===== src/rtl/item_note_sequencer_pkg.sv =====
// ---------------------------------------------------------------------------
// piezo_pkg
// Definitions shared by the note sequencer, the piezo tone generator and the
// vending FSM:
//   - melody ids MEL_NONE (0) and MEL_100W (1) through MEL_PROD3 (6)
//   - NUM_NOTES, the number of notes in every melody
//   - 2-bit sequencer state encoding (IDLE / PLAY / GAP)
//   - ev_winner(): highest-index arbitration over the event strobes
// ---------------------------------------------------------------------------
package piezo_pkg;

  typedef logic [2:0] mel_id_t;
  typedef logic [5:0] ev_vec_t;

  localparam mel_id_t MEL_NONE  = 3'd0;
  localparam mel_id_t MEL_100W  = 3'd1;
  localparam mel_id_t MEL_500W  = 3'd2;
  localparam mel_id_t MEL_1000W = 3'd3;
  localparam mel_id_t MEL_PROD1 = 3'd4;
  localparam mel_id_t MEL_PROD2 = 3'd5;
  localparam mel_id_t MEL_PROD3 = 3'd6;

  localparam int NUM_NOTES = 4;

  localparam logic [1:0] ST_IDLE = 2'd0;
  localparam logic [1:0] ST_PLAY = 2'd1;
  localparam logic [1:0] ST_GAP  = 2'd2;

  // Highest set strobe wins, so product melodies beat coin melodies.
  function automatic mel_id_t ev_winner(input ev_vec_t ev);
    mel_id_t w;
    w = MEL_NONE;
    for (int i = 0; i < 6; i++) begin
      if (ev[i]) begin
        w = mel_id_t'(i + 1);
      end
    end
    return w;
  endfunction

endpackage


===== src/rtl/item_note_sequencer_if.sv =====
// ---------------------------------------------------------------------------
// item_note_sequencer_if
// Bundle between the vending FSM, the note sequencer and the tone generator.
//   ev          : one-cycle event strobes, ev[i-1] requests melody id i
//   abort       : synchronous stop request
//   note_state  : melody id being played, 0 when idle
//   note_played : note index 1..4 while sounding, 0 in gaps and idle
//   busy        : melody in progress
//   done        : one-cycle pulse on normal completion
// Modports:
//   master : the sequencer (consumes ev/abort, drives the note signals)
//   slave  : the environment (drives ev/abort, observes the note signals)
// ---------------------------------------------------------------------------
interface item_note_sequencer_if;
  import piezo_pkg::*;

  ev_vec_t ev;
  logic    abort;
  mel_id_t note_state;
  logic [2:0] note_played;
  logic    busy;
  logic    done;

  modport master (
    input  ev,
    input  abort,
    output note_state,
    output note_played,
    output busy,
    output done
  );

  modport slave (
    output ev,
    output abort,
    input  note_state,
    input  note_played,
    input  busy,
    input  done
  );

endinterface


===== src/rtl/item_note_sequencer_timer.sv =====
// ---------------------------------------------------------------------------
// note_timer
// Loadable down-counter used for both note and gap durations.
//   clk, rst  : clock, asynchronous active-high reset
//   clear     : stop and zero the counter (wins over load)
//   load      : start a new interval lasting load_val+1 cycles
//   load_val  : interval length minus one
//   expire    : high in the final cycle of the running interval
//   zero_next : the counter will sit in its final cycle next clock; lets the
//               parent register an output that lines up with expire
// ---------------------------------------------------------------------------
module note_timer #(
  parameter int W = 8
) (
  input  logic         clk,
  input  logic         rst,
  input  logic         clear,
  input  logic         load,
  input  logic [W-1:0] load_val,
  output logic         expire,
  output logic         zero_next
);

  localparam logic [W-1:0] ONE = W'(1);

  logic [W-1:0] cnt_q, cnt_d;
  logic         run_q, run_d;

  // Next count: clear, reload, or count down and stop once the final cycle passes.
  always_comb begin
    cnt_d = cnt_q;
    run_d = run_q;
    if (clear) begin
      cnt_d = '0;
      run_d = 1'b0;
    end else if (load) begin
      cnt_d = load_val;
      run_d = 1'b1;
    end else if (run_q) begin
      if (cnt_q != '0) begin
        cnt_d = cnt_q - ONE;
      end else begin
        run_d = 1'b0;
      end
    end else begin
      cnt_d = cnt_q;
    end
  end

  // Counter state.
  always_ff @(posedge clk or posedge rst) begin
    if (rst) begin
      cnt_q <= '0;
      run_q <= 1'b0;
    end else begin
      cnt_q <= cnt_d;
      run_q <= run_d;
    end
  end

  assign expire    = run_q && (cnt_q == '0);
  assign zero_next = run_d && (cnt_d == '0);

endmodule


===== src/rtl/item_note_sequencer.sv =====
// ---------------------------------------------------------------------------
// item_note_sequencer
// Turns one-cycle vending events into a timed 4-note melody for the piezo
// tone generator: note 1, gap, note 2, gap, ... note 4, gap, then done.
// Parameters:
//   NOTE_CYCLES : cycles each note sounds (1 .. 2^24-1)
//   GAP_CYCLES  : silent cycles after each note (0 removes the gap states)
// Ports:
//   clk  : system clock
//   rst  : asynchronous reset, active-high
//   bus  : item_note_sequencer_if.master (ev, abort in; note_state,
//          note_played, busy, done out -- all outputs registered)
// Build option:
//   PIEZO_QUEUE_EN : when defined, a one-entry pending slot keeps the latest
//                    request seen while busy and starts it on completion.
//                    Undefined, requests while busy are dropped.
// ---------------------------------------------------------------------------
module item_note_sequencer
  import piezo_pkg::*;
#(
  parameter int NOTE_CYCLES = 250000,
  parameter int GAP_CYCLES  = 25000
) (
  input  logic                  clk,
  input  logic                  rst,
  item_note_sequencer_if.master bus
);

  localparam int MAX_CYCLES = (NOTE_CYCLES > GAP_CYCLES) ? NOTE_CYCLES : GAP_CYCLES;
  localparam int CNT_W      = $clog2(MAX_CYCLES) + 1;

  localparam logic [CNT_W-1:0] NOTE_LOAD = CNT_W'(NOTE_CYCLES - 1);
  localparam logic [CNT_W-1:0] GAP_LOAD  = CNT_W'((GAP_CYCLES > 0) ? GAP_CYCLES - 1 : 0);
  localparam logic [2:0]       LAST_NOTE = 3'(NUM_NOTES);
  // The melody ends in its last gap, or in its last note when there are no gaps.
  localparam logic [1:0]       FINAL_ST  = (GAP_CYCLES > 0) ? ST_GAP : ST_PLAY;

  logic [1:0] state_q, state_d;
  logic [2:0] n_q, n_d;
  mel_id_t    note_state_q, note_state_d;
  logic [2:0] note_played_q, note_played_d;
  logic       busy_q, busy_d;
  logic       done_q, done_d;
  logic       complete_s;

  logic             tmr_clear_s;
  logic             tmr_load_s;
  logic [CNT_W-1:0] tmr_load_val_s;
  logic             tmr_expire_s;
  logic             tmr_zero_next_s;

`ifdef PIEZO_QUEUE_EN
  mel_id_t pend_id_q, pend_id_d;
  logic    pend_v_q, pend_v_d;
`endif

  note_timer #(.W(CNT_W)) u_timer (
    .clk       (clk),
    .rst       (rst),
    .clear     (tmr_clear_s),
    .load      (tmr_load_s),
    .load_val  (tmr_load_val_s),
    .expire    (tmr_expire_s),
    .zero_next (tmr_zero_next_s)
  );

  // Sequencing: state, note index, melody id, pending slot and timer control.
  always_comb begin
    state_d        = state_q;
    n_d            = n_q;
    note_state_d   = note_state_q;
    complete_s     = 1'b0;
    tmr_clear_s    = 1'b0;
    tmr_load_s     = 1'b0;
    tmr_load_val_s = NOTE_LOAD;
`ifdef PIEZO_QUEUE_EN
    pend_id_d      = pend_id_q;
    pend_v_d       = pend_v_q;
`endif

    case (state_q)
      ST_IDLE: begin
        if (bus.ev != 6'd0) begin
          state_d      = ST_PLAY;
          n_d          = 3'd1;
          note_state_d = ev_winner(bus.ev);
          tmr_load_s   = 1'b1;
        end else begin
          state_d = ST_IDLE;
        end
      end
      ST_PLAY: begin
        if (tmr_expire_s) begin
          if (GAP_CYCLES > 0) begin
            state_d        = ST_GAP;
            tmr_load_s     = 1'b1;
            tmr_load_val_s = GAP_LOAD;
          end else if (n_q == LAST_NOTE) begin
            complete_s = 1'b1;
          end else begin
            n_d        = n_q + 3'd1;
            tmr_load_s = 1'b1;
          end
        end else begin
          state_d = ST_PLAY;
        end
      end
      ST_GAP: begin
        if (tmr_expire_s) begin
          if (n_q == LAST_NOTE) begin
            complete_s = 1'b1;
          end else begin
            state_d    = ST_PLAY;
            n_d        = n_q + 3'd1;
            tmr_load_s = 1'b1;
          end
        end else begin
          state_d = ST_GAP;
        end
      end
      default: begin
        state_d      = ST_IDLE;
        n_d          = 3'd0;
        note_state_d = MEL_NONE;
        tmr_clear_s  = 1'b1;
      end
    endcase

`ifdef PIEZO_QUEUE_EN
    // Requests while busy overwrite the pending slot (latest wins).
    if ((state_q != ST_IDLE) && !complete_s && (bus.ev != 6'd0)) begin
      pend_id_d = ev_winner(bus.ev);
      pend_v_d  = 1'b1;
    end else begin
      pend_v_d = pend_v_d;
    end
`endif

    if (complete_s) begin
`ifdef PIEZO_QUEUE_EN
      // A strobe in the completion cycle beats the stored request.
      if ((bus.ev != 6'd0) || pend_v_q) begin
        state_d      = ST_PLAY;
        n_d          = 3'd1;
        note_state_d = (bus.ev != 6'd0) ? ev_winner(bus.ev) : pend_id_q;
        tmr_load_s   = 1'b1;
      end else begin
        state_d      = ST_IDLE;
        n_d          = 3'd0;
        note_state_d = MEL_NONE;
        tmr_clear_s  = 1'b1;
      end
      pend_v_d  = 1'b0;
      pend_id_d = MEL_NONE;
`else
      state_d      = ST_IDLE;
      n_d          = 3'd0;
      note_state_d = MEL_NONE;
      tmr_clear_s  = 1'b1;
`endif
    end else begin
      complete_s = 1'b0;
    end

    // abort outranks both a new request and completion.
    if (bus.abort) begin
      state_d      = ST_IDLE;
      n_d          = 3'd0;
      note_state_d = MEL_NONE;
      tmr_clear_s  = 1'b1;
      tmr_load_s   = 1'b0;
`ifdef PIEZO_QUEUE_EN
      pend_v_d     = 1'b0;
      pend_id_d    = MEL_NONE;
`endif
    end else begin
      tmr_clear_s = tmr_clear_s;
    end

    note_played_d = (state_d == ST_PLAY) ? n_d : 3'd0;
    busy_d        = (state_d != ST_IDLE);
  end

  // done lands in the last cycle of the melody: the timer's look-ahead tells
  // us the next cycle is the final one of the last note's closing phase.
  always_comb begin
    if ((state_d == FINAL_ST) && (n_d == LAST_NOTE) && tmr_zero_next_s) begin
      done_d = 1'b1;
    end else begin
      done_d = 1'b0;
    end
  end

  // Sequencer and output registers.
  always_ff @(posedge clk or posedge rst) begin
    if (rst) begin
      state_q       <= ST_IDLE;
      n_q           <= 3'd0;
      note_state_q  <= MEL_NONE;
      note_played_q <= 3'd0;
      busy_q        <= 1'b0;
      done_q        <= 1'b0;
    end else begin
      state_q       <= state_d;
      n_q           <= n_d;
      note_state_q  <= note_state_d;
      note_played_q <= note_played_d;
      busy_q        <= busy_d;
      done_q        <= done_d;
    end
  end

`ifdef PIEZO_QUEUE_EN
  // Pending request slot.
  always_ff @(posedge clk or posedge rst) begin
    if (rst) begin
      pend_id_q <= MEL_NONE;
      pend_v_q  <= 1'b0;
    end else begin
      pend_id_q <= pend_id_d;
      pend_v_q  <= pend_v_d;
    end
  end
`endif

  assign bus.note_state  = note_state_q;
  assign bus.note_played = note_played_q;
  assign bus.busy        = busy_q;
  assign bus.done        = done_q;

endmodule


===== src/flat_wrapper.sv =====
// flat-port wrapper written by rule: the top's interface ports become plain ports
module item_note_sequencer_flat import piezo_pkg::*;
#(
  parameter int NOTE_CYCLES = 250000,
  parameter int GAP_CYCLES  = 25000
)
  (clk, rst, bus_ev, bus_abort, bus_note_state, bus_note_played, bus_busy, bus_done);
  item_note_sequencer_if bus_i ();
  input  logic clk;
  input  logic rst;
  input wire logic [$bits(bus_i.ev)-1:0] bus_ev;
  input wire logic [$bits(bus_i.abort)-1:0] bus_abort;
  output wire logic [$bits(bus_i.note_state)-1:0] bus_note_state;
  output wire logic [$bits(bus_i.note_played)-1:0] bus_note_played;
  output wire logic [$bits(bus_i.busy)-1:0] bus_busy;
  output wire logic [$bits(bus_i.done)-1:0] bus_done;
  assign bus_i.ev = bus_ev;
  assign bus_i.abort = bus_abort;
  assign bus_note_state = bus_i.note_state;
  assign bus_note_played = bus_i.note_played;
  assign bus_busy = bus_i.busy;
  assign bus_done = bus_i.done;
  item_note_sequencer #(.NOTE_CYCLES(NOTE_CYCLES), .GAP_CYCLES(GAP_CYCLES)) u_core (.clk(clk), .rst(rst), .bus(bus_i));
endmodule

===== config.mk =====
export PLATFORM = asap7
export DESIGN_NAME = item_note_sequencer_flat
export DESIGN_NICKNAME = d
export VERILOG_FILES = /design/src/rtl/item_note_sequencer_pkg.sv /design/src/rtl/item_note_sequencer_if.sv /design/src/rtl/item_note_sequencer_timer.sv /design/src/rtl/item_note_sequencer.sv /design/src/flat_wrapper.sv
export SDC_FILE = /design/constraint.sdc
export NUM_CORES = 1
export LEC_CHECK = 0
export BUFFER_PORTS_ARGS = -buffer_cell BUFx2_ASAP7_75t_R
export CORE_ASPECT_RATIO = 0.75
export CORE_UTILIZATION = 40
export CORNER = BC
export CTS_BUF_LIST = BUFx8_ASAP7_75t_R
export DETAILED_ROUTE_END_ITERATION = 8
export GPL_TIMING_DRIVEN = 0
export PLACE_DENSITY = 0.64
export SYNTH_ARGS = -nofsm -noshare
export SYNTH_HDL_FRONTEND = slang
export SYNTH_SLANG_ARGS = --single-unit

===== constraint.sdc =====
# times in ps, capacitances in fF
create_clock -name clk -period 360 [get_ports clk]
set_input_delay 54 -clock clk [delete_from_list [all_inputs] [get_ports clk]]
set_output_delay 54 -clock clk [all_outputs]
set_load 2 [all_outputs]

# --- After elaboration in Yosys (flattened, before gate mapping) ---
# Cells that the tools add are included.
totals:
  in_bits: 9
  elab_cells: 78
  output_inout_bits: 8
  regBits: 33
classes:
  add_sub_neg: 2
  reduce_logical: 13
  muxes: 47
  eq_ne: 8
op_table:
  columns: ["cell", "n"]
  rows:
  - ["two-way mux 19 bit", 5]
  - ["logical NOT 19 bit", 2]
  - ["two-way mux 3 bit", 12]
  - ["nonzero test 19 bit", 1]
  - ["subtractor 19 x 1 -> 19 bit, second input constant", 1]
  - ["two-way mux 1 bit", 18]
  - ["two-way mux 18 bit", 1]
  - ["two-way mux 2 bit", 7]
  - ["case mux 3 bit (3 select lines)", 1]
  - ["== test 3 bit, second input constant", 2]
  - ["case mux 2 bit (3 select lines)", 1]
  - ["case mux 3 bit (2 select lines)", 1]
  - ["nonzero test 6 bit", 1]
  - ["== test 2 x 1 -> 1 bit, second input constant", 2]
  - ["== test 2 bit, second input constant", 2]
  - ["logical AND 1 bit", 4]
  - ["inequality test 4 x 2 -> 1 bit, second input constant", 1]
  - ["adder 3 x 1 -> 3 bit, second input constant", 1]
  - ["inequality test 3 x 1 -> 1 bit, second input constant", 1]
  - ["case mux 1 bit (3 select lines)", 1]
  - ["OR reduction 3 bit", 1]
  - ["logical NOT 2 bit", 1]
  - ["AND reduction 2 bit", 1]
  - ["nonzero test 2 bit", 1]
  - ["OR reduction 2 bit", 1]

# --- Longest topological paths before layout ---
# Gate-level depths: netlist of the first run.
logic_depth:
  depth_word: 11
  depth_mapped: 11
  mapped_depth_nobuf: 8

# --- Hierarchy ---
# Synthesis of the first run repeated with hierarchy kept, for this count alone.
unflattened:
  cells_unflattened: 274
  area_unflattened_um2: 36.129
modules_own_cells:
  columns: ["mod", "instances", "cells_each", "area_each_um2", "seq_area_each_um2"]
  rows:
  - ["note_timer", 1, 179, 23.838, 7.582]
  - ["item_note_sequencer", 1, 95, 12.291, 4.928]

# --- Worst setup path after synthesis of the first run ---
# Ideal clock, no wire load.
synth_timing:
  path_type: "reg-to-reg"
  from: "reg u_core.u_timer.cnt_q[4]"
  to: "reg u_core.done_q, in the netlist u_core.bus.done"
  arrival_ps: 272.2
  n_path_buf: 2
  stages_incl_launch_ff: 11
  slack_ps: 72.9
  path_cell_list: "DFFASRHQNx1 > AND4x2 > AND3x1 > BUFx6f > NAND2x2 > OR4x1 > OA211x2 > BUFx6f > AOI211x1 > AND5x1 > AND5x2"
synth_between:
  elab_chain_cells: 11
synth_lines:
  columns: ["element", "line_no", "text"]
  rows:
  - ["from (decl)", "item_note_sequencer_timer.sv:26", "logic [W-1:0] cnt_q, cnt_d;"]
  - ["from (signal assigned)", "item_note_sequencer_timer.sv:56", "cnt_q <= cnt_d;"]
  - ["parallel branches: the longest is 6 deep, another holds subtractor 19 x 1 -> 19 bit", null, null]
  - ["two-way mux 19 bit (*)", "item_note_sequencer_timer.sv:33", "if (clear) begin"]
  - ["net u_core.u_timer.cnt_d[15]", "item_note_sequencer_timer.sv:26", null]
  - ["logical NOT 19 bit (*)", "item_note_sequencer_timer.sv:62", "assign zero_next = run_d && (cnt_d == '0);"]
  - ["logical AND 1 bit (*)", "item_note_sequencer_timer.sv:62", null]
  - ["logical AND 1 bit (*)", "item_note_sequencer.sv:187", "if ((state_d == FINAL_ST) && (n_d == LAST_NOTE) && tmr_zero_next_s) begin"]
  - ["two-way mux 1 bit (*)", "item_note_sequencer.sv:187", null]
  - ["net u_core.done_d", "item_note_sequencer.sv:43", "logic done_q, done_d;"]
  - ["to (signal assigned)", "item_note_sequencer.sv:209", "done_q <= done_d;"]
  - ["to (decl)", "item_note_sequencer.sv:43", null]
# Mark *: on every way through the listed nets, which the timed path passes.
# A chain may end at the register's enable or synchronous reset.

# --- Final worst setup path of the first run ---
layout_timing:
  from: "reg u_core.u_timer.cnt_q[12]"
  to: "reg u_core.done_q, in the netlist u_core.bus.done"
layout_between:
  elab_chain_cells: 11
layout_lines:
  columns: ["element", "line_no"]
  rows:
  - ["parallel branches: the longest is 9 deep, another holds subtractor 19 x 1 -> 19 bit", null]
  - ["logical AND 1 bit (*)", "item_note_sequencer.sv:187"]
  - ["two-way mux 1 bit (*)", "item_note_sequencer.sv:187"]
  - ["net u_core.done_d", "item_note_sequencer.sv:43"]
# Marked as above.

==> results of run 1 <==
## cells by family after synthesis
| logic type | Yosys count |
|---|---|
| AO/OA/AOI/OAI | 53 |
| XOR/XNOR | 11 |
| buffers and inverters | 41 |
| flip-flops | 33 |
| other | 1 |
| AND/OR/NAND/NOR | 96 |
## sequential cells by signal, summed over array words and instances, names as in the netlist
name and flops:
u_core.n_q 3, u_core.u_timer.cnt_q 19, u_core.bus.busy 1, u_core.bus.note_played 3, u_core.bus.done 1, u_core.state_q 2, u_core.bus.note_state 3, u_core.u_timer.run_q 1
## power breakdown
part | switching (W) | internal, W
Combinational | 0.0000693 | 0.0000576
Sequential | 0.0000104 | 0.000104
Clock | 0.0000514 | 0.0000772
## cell usage in the layout, fill, tap and decap left out, types with 4 or more instances in the layout
cell / instances
DFFASRHQNx1: 33
TIEHIx1: 33
INVx1: 32
BUFx2: 19
AND2x2: 18
AND3x1: 16
OA21x2: 14
AO21x1: 14
NOR2x1: 11
NAND2x1: 10
XNOR2x2: 9
OR3x1: 8
OA211x2: 6
BUFx8: 6
AND4x2: 5
OAI21x1: 5
AND5x1: 5
AND4x1: 4
NAND3x1: 4
AOI21x1: 4
AOI211x1: 4
## metrics by stage
| step | cell area [sq um] | util (%) | setup WS [ps] | power [W] | hold WS [ps] |
|---|---|---|---|---|---|
| 4_1_cts | 37.6 | 48.2 | 49.1 | 0.000371 | 35.4 |
| 6_report | 37.6 | 48.2 | 48.4 | 0.000370 | 35.3 |
| 3_5_place_dp | 36.5 | 46.7 | 51.5 | 0.000243 | 47.0 |
| 3_3_place_gp | 36.5 | 46.7 | 51.3 | 0.000242 | 46.5 |
| 2_1_floorplan | 33.7 | - | 72.9 | 0.000226 | 50.8 |
| 5_1_grt | 37.6 | 48.2 | 41.1 | 0.000383 | 35.2 |
## path summary, 6_finish.rpt
kind | from | end | slack (ps) | cells past startpoint
max | u_core.u_timer.cnt_q[12] | u_core.bus.done | 48 | 9
max reg2reg | u_core.u_timer.cnt_q[12] | u_core.bus.done | 48 | 9
max in group asynchronous | rst | u_core.u_timer.cnt_q[8] | 260 | 2
min in group asynchronous | rst | u_core.bus.busy | 69 | 2
min | bus_abort | u_core.n_q[0] | 35 | 2
min reg2reg | u_core.bus.note_state[0] | u_core.bus.note_state[0] | 47 | 2
## worst reg2reg max path, delay by kind of cell (launching register included)
kind,cells,stage delay [ps]
DFF,1,54
AOI/OAI and AO/OA,1,21
and+or+nand+nor,7,205
buffers and inverters,1,19
## metal layers
layer / up-vias / wire length [um] / global-route usage, % / part of all wire [%]
M2: 1256 / 276 / 18.3 / 44
M4: 11 / 75 / 2.60 / 12
M1: 890 / - / - / -
M3: 142 / 268 / 10.5 / 43
M7: - / 0 / 0 / 0
M6: 0 / 0 / 0 / 0
M5: 0 / 7 / 1.29 / 1.1
## layout make-up
| class | count | area share, % |
|---|---|---|
| buffer | 9 | 2.25 |
| tap | 56 | 4.34 |
| tie | 33 | 3.84 |
| inverter | 32 | 3.76 |
| clock buffer | 6 | 2.79 |
| clock inverter | 2 | 0.310 |
| sequential | 33 | 33.3 |
| timing repair buffer | 15 | 2.91 |
| multi-input combinational | 160 | 46.6 |
==> metrics.txt, run 1 <==
status complete, no violations; post-route ant nets 0; Area contributors post-synth DFFASRHQNx1, AND2x2, XNOR2x2; CP arrival 335 ps; H-tree Lvls 2; f_max 3210 MHz; top-count cell post-synth DFFASRHQNx1; Worst path slowest cell DFFASRHQNx1; Syn Area/Cell 0.138 sq um; clock insertion delay at the later pin of the skew report 36 ps; unrepaired setup endpoints after global routing no; Placer Congestion 0.591; crit-path max cell delay 54 ps; Syn. warnings 1; Synth cell types 37; final net count 298; Register Area 12.5 sq um; LEAKAGE 19.4 nW; type of origin of the critical path flip-flop; multi-input logic area 17.5 sq um; vias 2299; Tcrit/Tclk final 86.6%; post-synthesis sequential area ratio 38.7%; Setup crit end kind flip-flop; first-pass detailed-route iteration total 4; largest area contributor in the netlist DFFASRHQNx1; complex-gate fraction of the synthesized area 18.8%; post-DR vias/cell 6.64; Crit Path Max Fanout 8; initial core utilization 41.5%; hold buffer count at cts 0; largest net degree at the start of global routing 34; actual slew at the worst max-slew pin 204 ps; hpwl dp 482 um; Post-Syn Instances 235; synthesis-to-finish area growth 16.4%; Post-Syn Area 32.3 sq um; Seq cells post-synth 33; CTS tree done; WS Path Type reg2reg; area share of the largest cell type after synthesis 38.7%; row cnt 28; placed insts 338; FILL cells 433; PD cells 9840 nW/um^2; Slew Limit Fails 0; ANT cells 0; core area 78.0 sq um; clock sink count 33; Die H 9.79 um; total gr overflow 0; xor and xnor fraction of the mapped netlist area 5.46%; Wirelength per Cell 1.82 um; GRT Overall Usage 6.58%; Reg clk slew, reported paths 11 ps; clk buf depth 2; Adder-Cell Fraction of Synth Area 0%; die area 121 sq um; clk root buf BUFx8; critical path buffer and inverter count 1; worst path required time 383 ps; Setup-failing EPs final 0; chip width 12.4 um; share of layout cells above drive strength 1 33.4%; CP cell instances AND4x1 -> BUFx3 -> NAND3x1 -> OR5x1 -> NAND2x1 -> OR2x2 -> OA211x2 -> AND5x1 -> AND5x2; Max Cap Viol 0; Post-CTS Resized 0; Top delay family on crit path simple AND/OR/NAND/NOR gates; input/output buffers 15; vias in the first global route 2052; post-synthesis simple-gate area fraction 30.0%; hold crit path type in2reg; CTS buffer count 5; I/O Pins 17; post-route DRC violation count 0; largest family of logic cells by synthesized area simple AND/OR/NAND/NOR gates; Total Routed Length 629 um; first-pass GRT wire length 1.01 mm; Fin. Hold Viols 0; slew margin rel. 36.4%; postcts setup bufs 0; non-filler cells, final 346; worst ir drop on vdd 2860 uV; Tmin final 312 ps; most frequent cells after synthesis DFFASRHQNx1, INVx1, AND2x2; asr flop ratio synth 100%; clock skew 1.73 ps; commonest register cell after synthesis DFFASRHQNx1; TNS Setup 0 ps; initial drt markers 60
Power figures use the tool's default switching activity.
==> run 2: changes to the inputs <==
--- a/config.mk
+++ b/config.mk
@@ -5,6 +5,7 @@
 export SDC_FILE = /design/constraint.sdc
 export NUM_CORES = 1
 export LEC_CHECK = 0
+export ABC_AREA = 1
 export BUFFER_PORTS_ARGS = -buffer_cell BUFx2_ASAP7_75t_R
 export CORE_ASPECT_RATIO = 0.75
 export CORE_UTILIZATION = 40
==> run 2 against run 1 <==
Clock skew is essentially flat. Maximum frequency up 8.1%. Sequential share of layout area decreased by 2.1 points. Worst setup slack improved by 23 ps. Register-to-register slack improved by 23 ps. Via count shrank 3.2%. Global-route usage shrank 0.55 points. First-iteration DRC count grew 3.3%. Sequential power grew 14%.
==> metrics.txt, run 2 <==
WL M2 269 um (was 276 um); Tmin final 288 ps (was 312 ps); Setup crit end kind flip-flop (unchanged); LEAKAGE 19.7 nW (was 19.4 nW); commonest non-fill, non-tap cell in the layout INVx1; r2r startpoint u_core.u_timer.cnt_q[8] (was u_core.u_timer.cnt_q[12]); Die H 10.1 um (was 9.79 um); hpwl dp 479 um (was 482 um); actual slew at the worst max-slew pin 207 ps (was 204 ps); Total Routed Length 589 um (was 629 um); Crit Path Max Fanout 8 (unchanged); first-pass GRT wire length 982 um (was 1.01 mm); H-tree Lvls 2 (unchanged); clock insertion delay at the later pin of the skew report 36 ps (about the same); largest area contributor in the netlist DFFASRHQNx1 (unchanged); Post-Syn Area 34.7 sq um (was 32.3 sq um); Post-Syn Instances 268 (was 235); Syn. warnings 1 (unchanged); first-pass detailed-route iteration total 2 (was 4); core area 83.7 sq um (was 78.0 sq um); Max Cap Viol 0 (unchanged); total gr overflow 0 (unchanged); area share of the largest cell type after synthesis 36.0% (was 38.7%); hold endpoint u_core.n_q[0] (unchanged); type of origin of the critical path flip-flop (unchanged); Top reg by flops u_core.u_timer.cnt_q (unchanged); slew margin rel. 35.2% (was 36.4%); Fin. Hold Viols 0 (unchanged); vias in the first global route 2083 (was 2052); Area contributors post-synth DFFASRHQNx1, NAND2x1, NOR2x1 (was DFFASRHQNx1, AND2x2, XNOR2x2); Placer Congestion 0.553 (was 0.591); Reg clk slew, reported paths 11 ps (about the same); row cnt 29 (was 28); GRT Overall Usage 6.04% (was 6.58%); chip width 12.8 um (was 12.4 um); worst hold stages 2 (unchanged); top-count cell post-synth INVx1 (was DFFASRHQNx1); die area 129 sq um (was 121 sq um); CTS tree done (unchanged); Setup-failing EPs final 0 (unchanged); clock sink count 33 (unchanged); hold crit path type in2reg (unchanged); worst ir drop on vdd 3420 uV (was 2860 uV); commonest register cell after synthesis DFFASRHQNx1 (unchanged); unrepaired setup endpoints after global routing no (unchanged); post-route ant nets 0 (unchanged); max reg flops 19 (unchanged); ANT cells 0 (unchanged); CTS buffer count 5 (unchanged); share of layout cells above drive strength 1 22.3% (was 33.4%); PD cells 11600 nW/um^2 (was 9840 nW/um^2); asr flop ratio synth 100% (unchanged); TNS Setup 0 ps (unchanged); post-DR vias/cell 5.84 (was 6.64); Routed M4 length 43 um (was 75 um); WS Path Type reg2reg (unchanged); non-filler cells, final 381 (was 346); CP arrival 311 ps (was 335 ps); Syn Area/Cell 0.130 sq um (was 0.138 sq um); synthesis-to-finish area growth 15.4% (was 16.4%); Synth cell types 22 (was 37); R2R depth 13 (was 9); post-synthesis sequential area ratio 36.0% (was 38.7%); post-route DRC violation count 0 (unchanged); Reg2Reg Setup Slack 72 ps (was 48 ps); placed insts 374 (was 338); f_max 3470 MHz (was 3210 MHz); postcts setup bufs 0 (unchanged); uppermost layer routed M5 (unchanged); input/output buffers 16 (was 15); clk root buf BUFx8 (unchanged); clock skew 1.74 ps (was 1.73 ps); clk buf depth 2 (unchanged); Seq cells post-synth 33 (unchanged); I/O Pins 17 (unchanged); initial drt markers 62 (was 60); FILL cells 442 (was 433); vias 2226 (was 2299); Tcrit/Tclk final 80.0% (was 86.6%); Wirelength per Cell 1.55 um (was 1.82 um); largest net degree at the start of global routing 34 (unchanged); Slew Limit Fails 0 (unchanged); hold buffer count at cts 0 (unchanged); final net count 332 (was 298); most frequent cells after synthesis INVx1, NAND2x1, DFFASRHQNx1 (was DFFASRHQNx1, INVx1, AND2x2); status complete, no violations (unchanged); initial core utilization 41.5% (about the same); M3 WL 264 um (was 268 um); most frequent cells in the layout INVx1, NAND2x1, DFFASRHQNx1, TIEHIx1, NOR2x1 (was DFFASRHQNx1, TIEHIx1, INVx1); worst path required time 382 ps (was 383 ps); R2R Path End u_core.bus.done (unchanged); critical hold path startpoint bus_abort (unchanged); Post-CTS Resized 0 (unchanged)
run 2: cell count changes in the layout (fill, tap and decap cells not counted), sizes merged, moves of 12 or more:
cell	change
INV	+21
NOR2	+30
OAI21	+16
NAND2	+35
OA21	-12
run 2: how the worst max path moves through the flow:
stage / end / slack, ps / start
finish: u_core.bus.done / 72 / u_core.u_timer.cnt_q[8]
global route: u_core.bus.done / 58 / u_core.u_timer.cnt_q[8]
CTS: u_core.bus.done / 72 / u_core.u_timer.cnt_q[8]
detailed placement: u_core.bus.done / 73 / u_core.u_timer.cnt_q[8]
global placement: u_core.bus.done / 74 / u_core.u_timer.cnt_q[8]
floorplan: u_core.bus.done / 95 / u_core.u_timer.cnt_q[8]
run 2: power breakdown:
| part | internal [W] | switching (W) |
|---|---|---|
| clock network | 0.0000758 | 0.0000476 |
| registers | 0.000114 | 0.0000172 |
| logic | 0.0000756 | 0.000134 |
run 2: final cells by class:
class                   instances  area (sq um)  share of cell area (%)
tie cells                      33          1.44                    3.60
clock inverters                 1        0.0437                   0.109
inverters                      54          2.46                    6.15
repair buffers                 16          1.17                    2.91
flip-flops and latches         33          12.5                    31.2
multi-input cells             180          19.7                    49.2
clock buffers                   6          1.05                    2.62
well taps                      58          1.69                    4.22
run 2: critical path, cell delays in order, from the launching register on:
cell and delay, ps:
DFFASRHQNx1 59, NAND2x2 18, NOR2x2 17, NAND3x2 23
NOR2x2 21, AOI21x1 17, AOI21x1 33, NAND2x1 24
INVx1 10, OAI21x1 14, NAND2x1 9, NOR2x1 9
NAND2x1 8, NOR2x1 8
run 2: cell families after synthesis:
| kind of cell | synth area share [%] |
|---|---|
| other | 0.126 |
| buffers and inverters | 7.09 |
| DFF | 36.0 |
| and+or+nand+nor | 36.9 |
| AOI/OAI and AO/OA | 15.3 |
| xor gates and xnor gates | 4.62 |
run 2: stage by stage:
step	area (sq um)	total power, W	hold slack [ps]	worst slack [ps]	utilization [%]
final	40.1	0.000464	32.2	71.8	47.9
after global routing	40.1	0.000480	31.7	57.7	47.9
after CTS	40.1	0.000467	31.8	72.1	47.9
after detailed placement	39.0	0.000343	49.6	72.9	46.6
after global placement	39.0	0.000341	49.1	74.4	46.6
after floorplan	36.1	0.000321	49.7	95.3	-
run 2: routing by layer:
| metal | global-route usage [%] | vias to the layer above |
|---|---|---|
| M7 | 0 | - |
| M6 | 0 | 0 |
| M5 | 0.987 | 0 |
| M4 | 1.57 | 17 |
| M3 | 11.1 | 92 |
| M2 | 15.8 | 1221 |
| M1 | - | 896 |
==> run 3: changes to the inputs <==
--- a/config.mk
+++ b/config.mk
@@ -5,7 +5,7 @@
 export SDC_FILE = /design/constraint.sdc
 export NUM_CORES = 1
 export LEC_CHECK = 0
-export ABC_AREA = 1
+export ABC_AREA = 0
 export BUFFER_PORTS_ARGS = -buffer_cell BUFx2_ASAP7_75t_R
 export CORE_ASPECT_RATIO = 0.75
 export CORE_UTILIZATION = 40
==> constraint.sdc (replaced) <==
# times in ps, capacitances in fF
create_clock -name clk -period 294 [get_ports clk]
set_input_delay 44.1 -clock clk [delete_from_list [all_inputs] [get_ports clk]]
set_output_delay 44.1 -clock clk [all_outputs]
set_load 2 [all_outputs]
==> run 3 against run 2 <==
Clock-buffer cell count is the same. First-iteration DRC count shrank 1.6%. Die area shrank 5.7%. Combinational power shrank 18%. Design area shrank 3.1%. Via count grew 7.6%. Sequential power grew 4%. Critical path type unchanged. Largest cell class unchanged. Highest routed layer unchanged.
==> metrics.txt, run 3 (synthesized netlist as in run 1, its figures left out) <==
status complete, no violations (unchanged); first-pass GRT wire length 1.04 mm (was 982 um); row cnt 28 (was 29); hold buffer count at cts 0 (unchanged); post-DR vias/cell 6.67 (was 5.84); clock skew 1.66 ps (was 1.74 ps); Max Cap Viol 0 (unchanged); Reg clk slew, reported paths 11 ps (about the same); hpwl dp 482 um (was 479 um); GRT Overall Usage 6.75% (was 6.04%); Wirelength per Cell 1.83 um (was 1.55 um); ANT cells 0 (unchanged); Total Routed Length 656 um (was 589 um); Slew Limit Fails 0 (unchanged); multi-input logic area 17.6 sq um (was 19.7 sq um); CP arrival 314 ps (was 311 ps); Placer Congestion 0.591 (was 0.553); most frequent cells in the layout DFFASRHQNx1, TIEHIx1, INVx1 (was INVx1, NAND2x1, DFFASRHQNx1, TIEHIx1, NOR2x1); vias in the first global route 2108 (was 2083); LEAKAGE 21.0 nW (was 19.7 nW); PnR Total Power 0.000466 W (was 0.000464 W); type of origin of the critical path flip-flop (unchanged); CTS tree done (unchanged); f_max 3430 MHz (was 3470 MHz); placed cell area 36.5 sq um (was 39.0 sq um); Tmin final 291 ps (was 288 ps); chip width 12.4 um (was 12.8 um); post-route DRC violation count 0 (unchanged); input/output buffers 15 (was 16); FILL cells 439 (was 442); clk root buf BUFx8 (unchanged); Register Area 12.5 sq um (unchanged); vias 2395 (was 2226); max reg flops 19 (unchanged); CTS buffer count 5 (unchanged); total gr overflow 0 (unchanged); cell area after layout 38.8 sq um (was 40.1 sq um); worst ir drop on vdd 3620 uV (was 3420 uV); Tcrit/Tclk final 99.1% (was 80.0%); hold crit path type in2reg (unchanged); final net count 311 (was 332); post-route ant nets 0 (unchanged); Die H 9.79 um (was 10.1 um); share of layout cells above drive strength 1 37.3% (was 22.3%); PD cells 12000 nW/um^2 (was 11600 nW/um^2); worst path required time 317 ps (was 382 ps); I/O Pins 17 (unchanged); Top reg by flops u_core.u_timer.cnt_q (unchanged); clk buf depth 2 (unchanged); Fin. Hold Viols 0 (unchanged); clock sink count 33 (unchanged); core area 78.0 sq um (was 83.7 sq um); Crit Path Max Fanout 7 (was 8); clock insertion delay at the later pin of the skew report 36 ps (about the same); die area 121 sq um (was 129 sq um); initial core utilization 41.5% (about the same); actual slew at the worst max-slew pin 204 ps (was 207 ps); synthesis-to-finish area growth 20.2% (was 15.4%); slew margin rel. 36.1% (was 35.2%); Setup crit end kind flip-flop (unchanged); Setup-failing EPs final 0 (unchanged); WS Path Type reg2reg (unchanged); H-tree Lvls 2 (unchanged); first-pass detailed-route iteration total 2 (unchanged); initial drt markers 61 (was 62); largest net degree at the start of global routing 34 (unchanged)
[run 3: changes by cell type in the layout (fill, tap and decap cells not counted), sizes merged, moves of 12 or more]
| cell | before | now |
|---|---|---|
| BUF | 22 | 43 |
| OA21 | 2 | 14 |
| NAND2 | 46 | 11 |
| INV | 55 | 34 |
| OAI21 | 21 | 5 |
| NOR2 | 41 | 11 |
[run 3: stage by stage]
stage	instances	hold WS [ps]	setup WS, ps	setup TNS [ps]	utilization (%)
final	359	25.9	2.73	0	49.8
after global routing	359	25.3	-0.0792	-0.0792	49.8
after CTS	353	25.5	0.267	0	49.1
after detailed placement	338	47.0	-14.5	-14.5	46.7
after global placement	338	46.5	-14.7	-14.7	46.7
after floorplan	267	50.8	6.90	0	-
[run 3: critical path: stages, from the launching register on]
cell	delay (ps)
DFFASRHQNx1	46
AND4x1	24
BUFx3	19
NAND3x1	13
OR5x1	42
AND2x2	22
OA211x2	29
BUFx6f	13
AOI211x1	9
AND5x1	33
AND5x2	24
[run 3: per-layer routing]
metal  routed length [um]  global-route usage, %  share of wire (%)
M7                      0                      0                  0
M2                    281                   18.4                 43
M4                     79                   2.60                 12
M5                      7                   1.29                1.1
M3                    287                   11.2                 44
M6                      0                      0                  0
[run 3: final cells by class]
type | instances | area share (%)
plain buffers | 9 | 2.18
clock buffers | 6 | 2.70
clock inverters | 2 | 0.300
inverters | 32 | 3.64
multi-input cells | 160 | 45.3
flip-flops and latches | 33 | 32.2
well taps | 56 | 4.20
tie cells | 33 | 3.72
repair buffers | 28 | 5.74
[run 3: final timing paths]
| path | from | depth (start not counted) | slack, ps | endpoint |
|---|---|---|---|---|
| hold reg to reg | u_core.bus.note_state[0] | 2 | 47 | u_core.bus.note_state[0] |
| hold / removal | bus_abort | 2 | 26 | u_core.n_q[0] |
| max in group asynchronous | rst | 2 | 203 | u_core.u_timer.cnt_q[5] |
| min in group asynchronous | rst | 2 | 58 | u_core.bus.busy |
| setup / recovery | u_core.u_timer.cnt_q[14] | 10 | 3 | u_core.bus.done |
| setup reg to reg | u_core.u_timer.cnt_q[14] | 10 | 3 | u_core.bus.done |
[run 3: repair_timing]
item	CTS	global route
endpoints found under the setup margin	1	1
gates resized for setup	2	1
setup buffers	7	6
pin swaps	2	5
[run 3: report_power, final]
group	switching (W)	total, W	leakage [nW]	internal (W)
combinational	0.0000920	0.000172	16.5	0.0000803
sequential	0.00000856	0.000136	3.50	0.000128
clock	0.0000626	0.000157	0.978	0.0000945
total	0.000163	0.000466	21.0	0.000302
